--- config.mk ---
export PLATFORM = ihp-sg13g2
export DESIGN_NAME = calc_ctrl
export DESIGN_NICKNAME = d
export VERILOG_FILES = /design/src/rtl/calc_ctrl.sv
export SDC_FILE = /design/constraint.sdc
export NUM_CORES = 1
export LEC_CHECK = 0
export ABC_AREA = 1
export BUFFER_PORTS_ARGS = -buffer_cell sg13g2_buf_2
export CAP_MARGIN = 20
export CORE_UTILIZATION = 35
export DETAILED_ROUTE_END_ITERATION = 16
export PLACE_DENSITY = 0.71
export RECOVER_POWER = 100
export SLEW_MARGIN = 20
export SYNTH_ARGS = -nofsm -noshare
export SYNTH_HDL_FRONTEND = slang
export SYNTH_SLANG_ARGS = --single-unit
--- constraint.sdc ---
create_clock -name clk -period 2.18 [get_ports clk]
set_input_delay 0.436 -clock clk [delete_from_list [all_inputs] [get_ports clk]]
set_output_delay 0.436 -clock clk [all_outputs]
set_load 0.05 [all_outputs]
--- src/rtl/calc_ctrl.sv ---
// Calculator operation sequencer: debounces the execute/clear buttons, snapshots
// the operands into the ALU, waits a fixed settle time, then writes back to the accumulator.
module calc_ctrl #(
  parameter int DEB_CYCLES = 4,
  parameter int ALU_WAIT   = 2
) (
  input  logic        clk,
  input  logic        rst_n,
  input  logic        btnd,
  input  logic        btnu,
  input  logic [3:0]  alu_op_in,
  input  logic [15:0] sw,
  input  logic [31:0] alu_result,
  input  logic        alu_zero,
  input  logic        alu_ovf,
  output logic [3:0]  alu_op,
  output logic [31:0] op1,
  output logic [31:0] op2,
  output logic [31:0] accum,
  output logic [15:0] led,
  output logic        busy,
  output logic        zero_flag,
  output logic        ovf_flag
);

  localparam int DW = $clog2(DEB_CYCLES + 1);
  localparam int WW = (ALU_WAIT > 1) ? $clog2(ALU_WAIT) : 1;

  typedef enum logic {IDLE, EXEC} state_t;

  // Index 0 is the execute button (btnd), index 1 the clear button (btnu).
  logic [1:0]    sync1;
  logic [1:0]    sync2;
  logic [1:0]    stable;
  logic [1:0]    evt;
  logic [DW-1:0] deb_cnt [2];

  logic          exec_evt;
  logic          clr_evt;

  state_t        state;
  state_t        next_state;
  logic          load_ops;
  logic          write_back;
  logic [WW-1:0] wait_cnt;

  // A level change is accepted on the DEB_CYCLES-th consecutive differing sample.
  always_ff @(posedge clk or negedge rst_n) begin
    if (!rst_n) begin
      sync1      <= '0;
      sync2      <= '0;
      stable     <= '0;
      evt        <= '0;
      deb_cnt[0] <= '0;
      deb_cnt[1] <= '0;
    end else begin
      sync1 <= {btnu, btnd};
      sync2 <= sync1;
      for (int i = 0; i < 2; i++) begin
        evt[i] <= 1'b0;
        if (sync2[i] == stable[i]) begin
          deb_cnt[i] <= '0;
        end else if (deb_cnt[i] == DW'(DEB_CYCLES - 1)) begin
          deb_cnt[i] <= '0;
          stable[i]  <= ~stable[i];
          evt[i]     <= ~stable[i];
        end else begin
          deb_cnt[i] <= deb_cnt[i] + DW'(1);
        end
      end
    end
  end

  assign exec_evt = evt[0];
  assign clr_evt  = evt[1];

  always_ff @(posedge clk or negedge rst_n) begin
    if (!rst_n) begin
      state <= IDLE;
    end else begin
      state <= next_state;
    end
  end

  // Clear has priority everywhere; exec is only honoured from IDLE, never queued.
  always_comb begin
    next_state = state;
    load_ops   = 1'b0;
    write_back = 1'b0;
    busy       = (state == EXEC);
    case (state)
      IDLE: begin
        if (clr_evt) begin
          next_state = IDLE;
        end else if (exec_evt) begin
          load_ops   = 1'b1;
          next_state = EXEC;
        end
      end
      EXEC: begin
        if (clr_evt) begin
          next_state = IDLE;
        end else if (wait_cnt == '0) begin
          write_back = 1'b1;
          next_state = IDLE;
        end
      end
      default: next_state = IDLE;
    endcase
  end

  always_ff @(posedge clk or negedge rst_n) begin
    if (!rst_n) begin
      alu_op    <= '0;
      op1       <= '0;
      op2       <= '0;
      wait_cnt  <= '0;
      accum     <= '0;
      zero_flag <= 1'b0;
      ovf_flag  <= 1'b0;
    end else begin
      if (load_ops) begin
        alu_op   <= alu_op_in;
        op1      <= accum;
        op2      <= {{16{sw[15]}}, sw};
        wait_cnt <= WW'(ALU_WAIT - 1);
      end else if (state == EXEC && wait_cnt != '0) begin
        wait_cnt <= wait_cnt - WW'(1);
      end

      if (clr_evt) begin
        accum     <= '0;
        zero_flag <= 1'b0;
        ovf_flag  <= 1'b0;
      end else if (write_back) begin
        accum     <= alu_result;
        zero_flag <= alu_zero;
        ovf_flag  <= ovf_flag | alu_ovf;
      end
    end
  end

  assign led = accum[15:0];

endmodule

==> results of run 1 <==
-- per-layer routing --
layer,up-vias,global-route usage,wire [µm]
Metal4,0,0.000644,336
Metal5,-,0,0
Metal3,56,0.114,8290
Metal1,1953,-,-
Metal2,1688,0.175,9760
-- layout make-up --
type	instances	area share
clock buffers	17	0.0749
multi-input cells	288	0.233
inverters	8	0.00435
flip-flops and latches	102	0.499
clock inverters	10	0.00544
repair buffers	238	0.183
-- power by group --
group | internal, µW | total (µW) | switching, µW
logic | 660 | 3120 | 2460
clock network | 1110 | 1660 | 546
registers | 3650 | 4010 | 356
total | 5420 | 8790 | 3360
-- metrics by stage --
step                      std cells  worst slack, ns
after floorplan                 461             1.06
after global placement          636            0.914
after detailed placement        636            0.848
after CTS                       663            0.727
after global routing            663            0.634
final                           663            0.727
-- synth_stat cells --
library cell,count
a21oi_1,1
o21ai_1,1
nand2_2,2
nand2_1,145
inv_1,8
xnor2_1,2
nand3_1,121
buf_8,9
buf_4,3
buf_1,42
dfrbpq_1,102
buf_2,9
nor2_2,2
nor3_1,5
nor2_1,9
-- worst max-delay path, cell delays in order, from the launching register on --
cell and delay (ns):
dfrbpq_1 0.21, buf_1 0.13, buf_1 0.15, buf_1 0.24
-- path summary, 6_finish.rpt --
| check | to | slack [ns] | cells past startpoint |
|---|---|---|---|
| setup / recovery | op2[27] | 0.73 | 3 |
| hold / removal | sync2[0]$_DFF_PN0_ | 0.19 | 0 |
| setup reg to reg | op1[5]$_DFFE_PN0P_ | 0.84 | 7 |
| hold reg to reg | sync2[0]$_DFF_PN0_ | 0.19 | 0 |
| max in group asynchronous | op1[10]$_DFFE_PN0P_ | 1.15 | 4 |
| min in group asynchronous | op1[22]$_DFFE_PN0P_ | 0.46 | 1 |
-- flip-flops by register name, summed over array words and instances (netlist names), 4 cells and up --
register,count
accum,32
op2,16
alu_op,4
deb_cnt,6
op1,32
-- cell families after synthesis --
group	after synthesis
DFF	102
AOI/OAI and AO/OA	2
xor gates and xnor gates	2
buffers and inverters	71
and+or+nand+nor	284
==> results.sh, run 1 <==
export IMPL_status="finished, violations left"
export IMPL_violations="max-fanout violations"
export IMPL_clockBufferDepth=2
export IMPL_grt_pass1_wl_um=27700
export IMPL_grt_pass1_vias=3820
export IMPL_drtIter0Drc=156
export IMPL_grt_overflow=0
export IMPL_cts_max_level=4
export IMPL_final_area_mm2=0.0100
export IMPL_hold_ws_ns=0.193
export IMPL_fmax_mhz=688
export IMPL_drive_gt1_frac=0.110
export IMPL_synth_simple_area_share=0.287
export IMPL_port_buffers=176
export IMPL_worstSetupStartpointType="register"
export IMPL_clock_latency_ns=0.29
export IMPL_cts_hold_buf=0
export IMPL_synth_cells=461
export IMPL_vias=3697
export IMPL_n_fill_cell=1387
export IMPL_avgSynthCellArea_um2=17.4
export IMPL_worst_pin_slew_ns=0.258
export IMPL_setup_viol=0
export IMPL_drv_fanout=1
export IMPL_slew_viol_final=0
export IMPL_synth_xor_area_frac=0.00361
export IMPL_die_w_um=187
export IMPL_cts_setup_buffers=0
export IMPL_firstDrtPassIters=4
export IMPL_holdCritStartpoint="sync1[0]$_DFF_PN0_"
export IMPL_ir_worst_vdd_uv=13000
export IMPL_wl_um=18400
export IMPL_rsz0062_at_grt="no"
export IMPL_required_ns=1.74
export IMPL_cts_root_buf="buf_8"
export IMPL_maxCapViolCount=0
export IMPL_worstReg2RegStart="busy$_DFF_PN0_"
export IMPL_layout_common_cells="182 x buf_1, 147 x nand2_1, 121 x nand3_1"
export IMPL_period_share=0.666
export IMPL_ys_warn_count=1
export IMPL_cts_buffers=17
export IMPL_register_area_mm2=0.00500
export IMPL_cts_resized=0
export IMPL_start_util=0.360
export IMPL_ios=177
export IMPL_syn_nets=519
export IMPL_p_leak_uw=0.817
export IMPL_dieArea_mm2=0.0348
export IMPL_synth_area_mm2=0.00803
export IMPL_synth_area_mux_share=0
export IMPL_synth_comb_area_leader="simple AND/OR/NAND/NOR gates"
export IMPL_tritoncts="built"
export IMPL_routabilityCongestion=0.523
export IMPL_placed_cell_area_mm2=0.00944
export IMPL_grt_max_degree=17
export IMPL_taps=0
export IMPL_ys_ff_latch=102
export IMPL_grt_antenna_before_repair=0
export IMPL_skew_ns=0.00385
export IMPL_ant_nets=0
export IMPL_wl_per_cell_um=27.7
export IMPL_hp_class="register to register"
export IMPL_grt_usage=0.0708
export IMPL_crit_start="op2[15]$_DFFE_PN0P_"
export IMPL_area_growth_synth_to_final_pct=24.6
export IMPL_final_nets=713
export IMPL_synth_area_top_cells="dfrbpq_1 62%, nand3_1 14%, nand2_1 13%"
export IMPL_p_per_area_mw_per_mm2=878
export IMPL_yosysTopAreaCell="dfrbpq_1"
export IMPL_final_common_cell="buf_1"
export IMPL_synth_top_area_frac=0.622
export IMPL_cts_sinks=102
export IMPL_synth_compound_area_share=0.00226
export IMPL_cp_data_arrival_time_ns=1.02
export IMPL_min_period_ns=1.45
export IMPL_worstSetupPathType="register to output pin"
export IMPL_critPathCaptureType="output pin"
export IMPL_core_area_mm2=0.0223
export IMPL_ys_seq_area_frac=0.622
export IMPL_multi_input_area_mm2=0.00234
export IMPL_fp_row_count=39
export IMPL_fin_util=0.449
export IMPL_ys_types=15
export IMPL_viasPerCell=5.58
export IMPL_setup_tns_ns=0
export IMPL_hpwl_um=15000
export IMPL_hold_viol_final=0
export IMPL_n_antenna_cell=0
export IMPL_total_power_uw=8790
export IMPL_relSlewSlack=0.897
export IMPL_post_route_drc_count=0
export IMPL_worstPathMaxFanout=8
export IMPL_path_clk_slew_ns=0.03
export IMPL_die_h_um=187
Note: power is estimated with default switching activity, not from simulation.
==> run 2: changes to the inputs <==
Clock period 2.18 ns to 1.46 ns, I/O delays scaled along.
==> run 2 against run 1 <==
The flow still finishes with violations (max-fanout violations). Worst setup slack lost 0.60 ns. Critical path depth unchanged. Clock skew grew 0.0030 ns. Via count rose by 0.87%. Critical endpoint is now op2[17]. Largest cell class unchanged.
==> results.sh, run 2 (synthesis results as in run 1) <==
export IMPL_routabilityCongestion=0.519
export IMPL_start_util=0.360
export IMPL_slowest_stage="buf_1"
export IMPL_vias=3729
export IMPL_setup_viol=0
export IMPL_cpMostUsedCell="buf_1"
export IMPL_reg2reg_to="op2[7]$_DFFE_PN0P_"
export IMPL_hpwl_um=15200
export IMPL_area_growth_synth_to_final_pct=25.3
export IMPL_worstSetupStartpointType="register"
export IMPL_firstDrtPassIters=4
export IMPL_reg_largest_list="accum (32), op1 (32), op2 (16)"
export IMPL_cts_hold_buf=0
export IMPL_final_nets=720
export IMPL_cts_buffers=17
export IMPL_port_buffers=176
export IMPL_maxCapViolCount=0
export IMPL_drive_gt1_frac=0.113
export IMPL_wl_metal2_um=10300
export IMPL_use_metal3=0.112
export IMPL_timing_reg2reg_setup_slack_ns=0.23
export IMPL_layout_common_cells="188 x buf_1, 146 x nand2_1, 121 x nand3_1"
export IMPL_grt_overflow=0
export IMPL_slew_viol_final=0
export IMPL_worstReg2RegStart="busy$_DFF_PN0_"
export IMPL_wl_metal3_um=8230
export IMPL_violations="max-fanout violations"
export IMPL_ir_worst_vdd_uv=17500
export IMPL_placed_cell_area_mm2=0.00950
export IMPL_viasPerCell=5.57
export IMPL_skew_ns=0.00686
export IMPL_n_fill_cell=1408
export IMPL_p_leak_uw=0.810
export IMPL_ios=177
export IMPL_crit_chain="buf_1 > buf_1 > buf_1"
export IMPL_cp_top_family="buffers and inverters"
export IMPL_grt_usage=0.0718
export IMPL_drv_fanout=1
export IMPL_fp_row_count=39
export IMPL_final_cell_count_no_fill=670
export IMPL_taps=0
export IMPL_setup_tns_ns=0
export IMPL_grt_antenna_before_repair=0
export IMPL_cp_depth=3
export IMPL_worstPathMaxFanout=8
export IMPL_min_period_ns=1.34
export IMPL_use_metal2=0.183
export IMPL_dieArea_mm2=0.0348
export IMPL_worstSetupPathType="register to output pin"
export IMPL_wl_metal4_um=218
export IMPL_cts_resized=0
export IMPL_path_clk_slew_ns=0.03
export IMPL_wl_per_cell_um=27.9
export IMPL_grt_pass1_vias=3865
export IMPL_status="finished, violations left"
export IMPL_post_route_drc_count=0
export IMPL_die_w_um=187
export IMPL_cts_setup_buffers=0
export IMPL_cts_max_level=4
export IMPL_clockBufferDepth=2
export IMPL_ant_nets=0
export IMPL_critPathCaptureType="output pin"
export IMPL_cp_buffers_inverters=3
export IMPL_reg2regPathDepth=6
export IMPL_dp_cells=643
export IMPL_wl_um=18700
export IMPL_cp_data_arrival_time_ns=1.05
export IMPL_crit_start="op2[15]$_DFFE_PN0P_"
export IMPL_required_ns=1.17
export IMPL_rsz0062_at_grt="no"
export IMPL_use_metal4=0
export IMPL_final_area_mm2=0.0101
export IMPL_worst_pin_slew_ns=0.262
export IMPL_relSlewSlack=0.896
export IMPL_cts_sinks=102
export IMPL_drtIter0Drc=156
export IMPL_die_h_um=187
export IMPL_grt_max_degree=17
export IMPL_critPathCapture="op2[17]"
export IMPL_slowest_delay_ns=0.24
export IMPL_grt_pass1_wl_um=27900
export IMPL_core_area_mm2=0.0223
export IMPL_clock_latency_ns=0.29
export IMPL_final_common_cell="buf_1"
export IMPL_total_power_uw=13200
export IMPL_cts_root_buf="buf_8"
export IMPL_hp_class="primary input to register"
export IMPL_p_per_area_mw_per_mm2=1310
export IMPL_tritoncts="built"
export IMPL_period_share=0.916
export IMPL_fmax_mhz=748
export IMPL_n_antenna_cell=0
export IMPL_hold_viol_final=0
export IMPL_grt_busiest_layer="Metal2"
run 2: layout make-up:
class,count,area (µm²),share of cell area
flip-flops and latches,102,5000,0.496
clock buffers,17,749,0.0744
multi-input cells,288,2340,0.233
inverters,8,43.5,0.00432
repair buffers,245,1880,0.187
clock inverters,10,54.4,0.00541
run 2: power breakdown:
part | total [µW] | internal [µW] | switching [µW]
Combinational | 4690 | 996 | 3700
Sequential | 5970 | 5450 | 513
Clock | 2490 | 1660 | 834
Total | 13200 | 8110 | 5050
run 2: stage by stage:
| step | util | setup slack [ns] | hold WS, ns |
|---|---|---|---|
| after CTS | 0.462 | 0.139 | 0.0756 |
| final | 0.452 | 0.123 | 0.0822 |
| after global placement | 0.426 | 0.371 | 0.187 |
| after detailed placement | 0.426 | 0.356 | 0.186 |
| after global routing | 0.452 | 0.0482 | 0.0420 |
| after floorplan | - | 0.489 | 0.184 |
run 2: worst min-delay path by stage:
stage / start / endpoint / slack (ns) / cells after the start
final: btnd / sync1[0]$_DFF_PN0_ / 0.08 / 1
after floorplan: sync1[0]$_DFF_PN0_ / sync2[0]$_DFF_PN0_ / 0.18 / 0
after global routing: btnd / sync1[0]$_DFF_PN0_ / 0.04 / 1
after CTS: btnu / sync1[1]$_DFF_PN0_ / 0.08 / 1
after global placement: sync1[0]$_DFF_PN0_ / sync2[0]$_DFF_PN0_ / 0.19 / 0
after detailed placement: sync1[1]$_DFF_PN0_ / sync2[1]$_DFF_PN0_ / 0.19 / 0
run 2: metal layers:
layer,vias to the layer above,part of all wire
Metal3,45,0.44
Metal1,1976,-
Metal5,-,0
Metal4,0,0.012
Metal2,1708,0.55
==> run 3: changes to the inputs <==
Settings changed: BUFFER_PORTS_ARGS -buffer_cell sg13g2_buf_2 to not set, DONT_BUFFER_PORTS set to 1, PLACE_DENSITY 0.71 to 0.62.
==> run 3 against run 2 <==
The run still ends with max-fanout violations unresolved. Maximum frequency is 9.7% higher. Die area did not move. Hold slack gained 0.015 ns. Routed wire length fell by 12%. Register-to-register slack gained 0.03 ns. Total power shrank 5.8%. First-iteration DRC count down 1.9%. Clock skew down 0.0040 ns. Global-route usage shrank 0.67 points. Final area fell by 15%. Largest cell class unchanged.
==> results.sh, run 3 (synthesis results as in run 1) <==
export IMPL_status="finished, violations left"
export IMPL_violations="max-fanout violations"
export IMPL_firstDrtPassIters=4
export IMPL_port_buffers=0
export IMPL_maxCapViolCount=0
export IMPL_setup_viol=0
export IMPL_pre_cts_ws_ns=0.379
export IMPL_cp_data_arrival_time_ns=0.93
export IMPL_routabilityCongestion=0.547
export IMPL_grt_usage=0.0651
export IMPL_fp_row_count=39
export IMPL_ios=177
export IMPL_worstReg2RegStart="busy$_DFF_PN0_"
export IMPL_n_antenna_cell=0
export IMPL_grt_antenna_before_repair=0
export IMPL_cp_top_family="buffers and inverters"
export IMPL_pwr_share_comb=0.139
export IMPL_p_per_area_mw_per_mm2=1440
export IMPL_relSlewSlack=0.806
export IMPL_taps=0
export IMPL_fin_util=0.386
export IMPL_ir_worst_vdd_uv=12000
export IMPL_wl_metal3_um=7670
export IMPL_hpwl_um=12500
export IMPL_reg_largest_list="accum (32), op1 (32), op2 (16)"
export IMPL_die_w_um=187
export IMPL_worstSetupStartpointType="register"
export IMPL_swShare=0.382
export IMPL_p_leak_uw=0.904
export IMPL_core_area_mm2=0.0223
export IMPL_cts_buffers=17
export IMPL_reg2reg_to="accum[5]$_DFFE_PN0P_"
export IMPL_intPower_uw=7660
export IMPL_pwr_share_seq=0.660
export IMPL_dieArea_mm2=0.0348
export IMPL_min_period_ns=1.22
export IMPL_cp_buffers_inverters=1
export IMPL_setup_tns_ns=0
export IMPL_drtIter0Drc=153
export IMPL_vias=3048
export IMPL_grt_max_degree=103
export IMPL_start_util=0.360
export IMPL_final_common_cell="nand2_1"
export IMPL_crit_chain="buf_4"
export IMPL_worstSetupPathType="register to output pin"
export IMPL_rsz0062_at_grt="no"
export IMPL_wl_um=16500
export IMPL_layout_common_cells="146 x nand2_1, 121 x nand3_1, 102 x dfrbpq_1"
export IMPL_cts_root_buf="buf_8"
export IMPL_cts_resized=0
export IMPL_worst_pin_slew_ns=0.487
export IMPL_slowest_stage="buf_4"
export IMPL_switchingPower_uw=4730
export IMPL_worstPathMaxFanout=8
export IMPL_final_nets=528
export IMPL_ant_nets=0
export IMPL_critPathCaptureType="output pin"
export IMPL_fmax_mhz=821
export IMPL_area_growth_synth_to_final_pct=7.16
export IMPL_skew_ns=0.00283
export IMPL_wl_metal4_um=161
export IMPL_p_clk_frac=0.201
export IMPL_required_ns=1.17
export IMPL_post_route_drc_count=0
export IMPL_slew_viol_final=0
export IMPL_drive_gt1_frac=0.0502
export IMPL_cts_max_level=4
export IMPL_slowest_delay_ns=0.40
export IMPL_grt_pass1_wl_um=24400
export IMPL_clockBufferDepth=2
export IMPL_grt_overflow=0
export IMPL_final_setup_worst_slack_ns=0.242
export IMPL_tritoncts="built"
export IMPL_viasPerCell=6.38
export IMPL_wl_metal2_um=8660
export IMPL_drv_fanout=1
export IMPL_reg2regPathDepth=6
export IMPL_path_clk_slew_ns=0.03
export IMPL_n_fill_cell=1371
export IMPL_hold_ws_ns=0.0975
export IMPL_wl_per_cell_um=34.5
export IMPL_clock_latency_ns=0.30
export IMPL_timing_reg2reg_setup_slack_ns=0.26
export IMPL_cts_sinks=102
export IMPL_hp_class="primary input to async pin"
export IMPL_hold_viol_final=0
export IMPL_grt_pass1_vias=3096
export IMPL_die_h_um=187
export IMPL_period_share=0.834
[run 3: cell count changes in the layout (fill, tap and decap cells not counted)]
| cell | before | now |
|---|---|---|
| dlygate4sd3_1 | 0 | 2 |
| nor2_1 | 10 | 11 |
| nor2_2 | 1 | 0 |
| buf_1 | 188 | 45 |
| buf_2 | 57 | 4 |
| buf_4 | 0 | 2 |
[run 3: worst max path at each step]
stage               cells past startpoint                    to  slack (ns)                 from
global placement                        5  accum[0]$_DFFE_PN0P_        0.45     evt[1]$_DFF_PN0_
finish                                  1               op2[18]        0.24  op2[15]$_DFFE_PN0P_
floorplan                               1               op2[16]        0.49  op2[15]$_DFFE_PN0P_
detailed placement                      5   op1[31]$_DFFE_PN0P_        0.38     evt[0]$_DFF_PN0_
global route                            6  accum[5]$_DFFE_PN0P_        0.14       busy$_DFF_PN0_
CTS                                     1               op2[27]        0.27  op2[15]$_DFFE_PN0P_
[run 3: what timing repair did]
action / 4_1_cts / 5_1_grt
hold buffers: 1 / 1
setup buffers: 0 / 0
hold endpoints to repair: 1 / 1
[run 3: cell type report]
cell class,instances,area (µm²),area share
Sequential cell,102,5000,0.580
Multi-Input combinational cell,288,2340,0.272
Clock inverter,10,54.4,0.00632
Inverter,8,43.5,0.00506
Clock buffer,17,749,0.0870
Timing Repair Buffer,53,425,0.0493
[run 3: routing by layer]
layer / part of all wire / GRT usage / up-vias
Metal1: - / - / 1585
Metal2: 0.52 / 0.159 / 1422
Metal3: 0.46 / 0.106 / 39
Metal4: 0.0098 / 0.000257 / 2
Metal5: 0.00042 / 0 / -
[run 3: power by group through the flow]
stage	Combinational (µW)	Clock [µW]	Sequential, µW
after CTS	1800	2550	8270
after detailed placement	1780	0	8300
after floorplan	1850	0	7690
after global placement	1730	0	8280
after global routing	1940	2650	8350
final	1720	2490	8190
[run 3: through the flow]
stage,instances,total power (µW),instance area (µm²)
2_1_floorplan,461,9540,8030
3_3_place_gp,449,10000,7830
3_5_place_dp,449,10100,7830
4_1_cts,477,12600,8650
5_1_grt,478,12900,8610
6_report,478,12400,8610
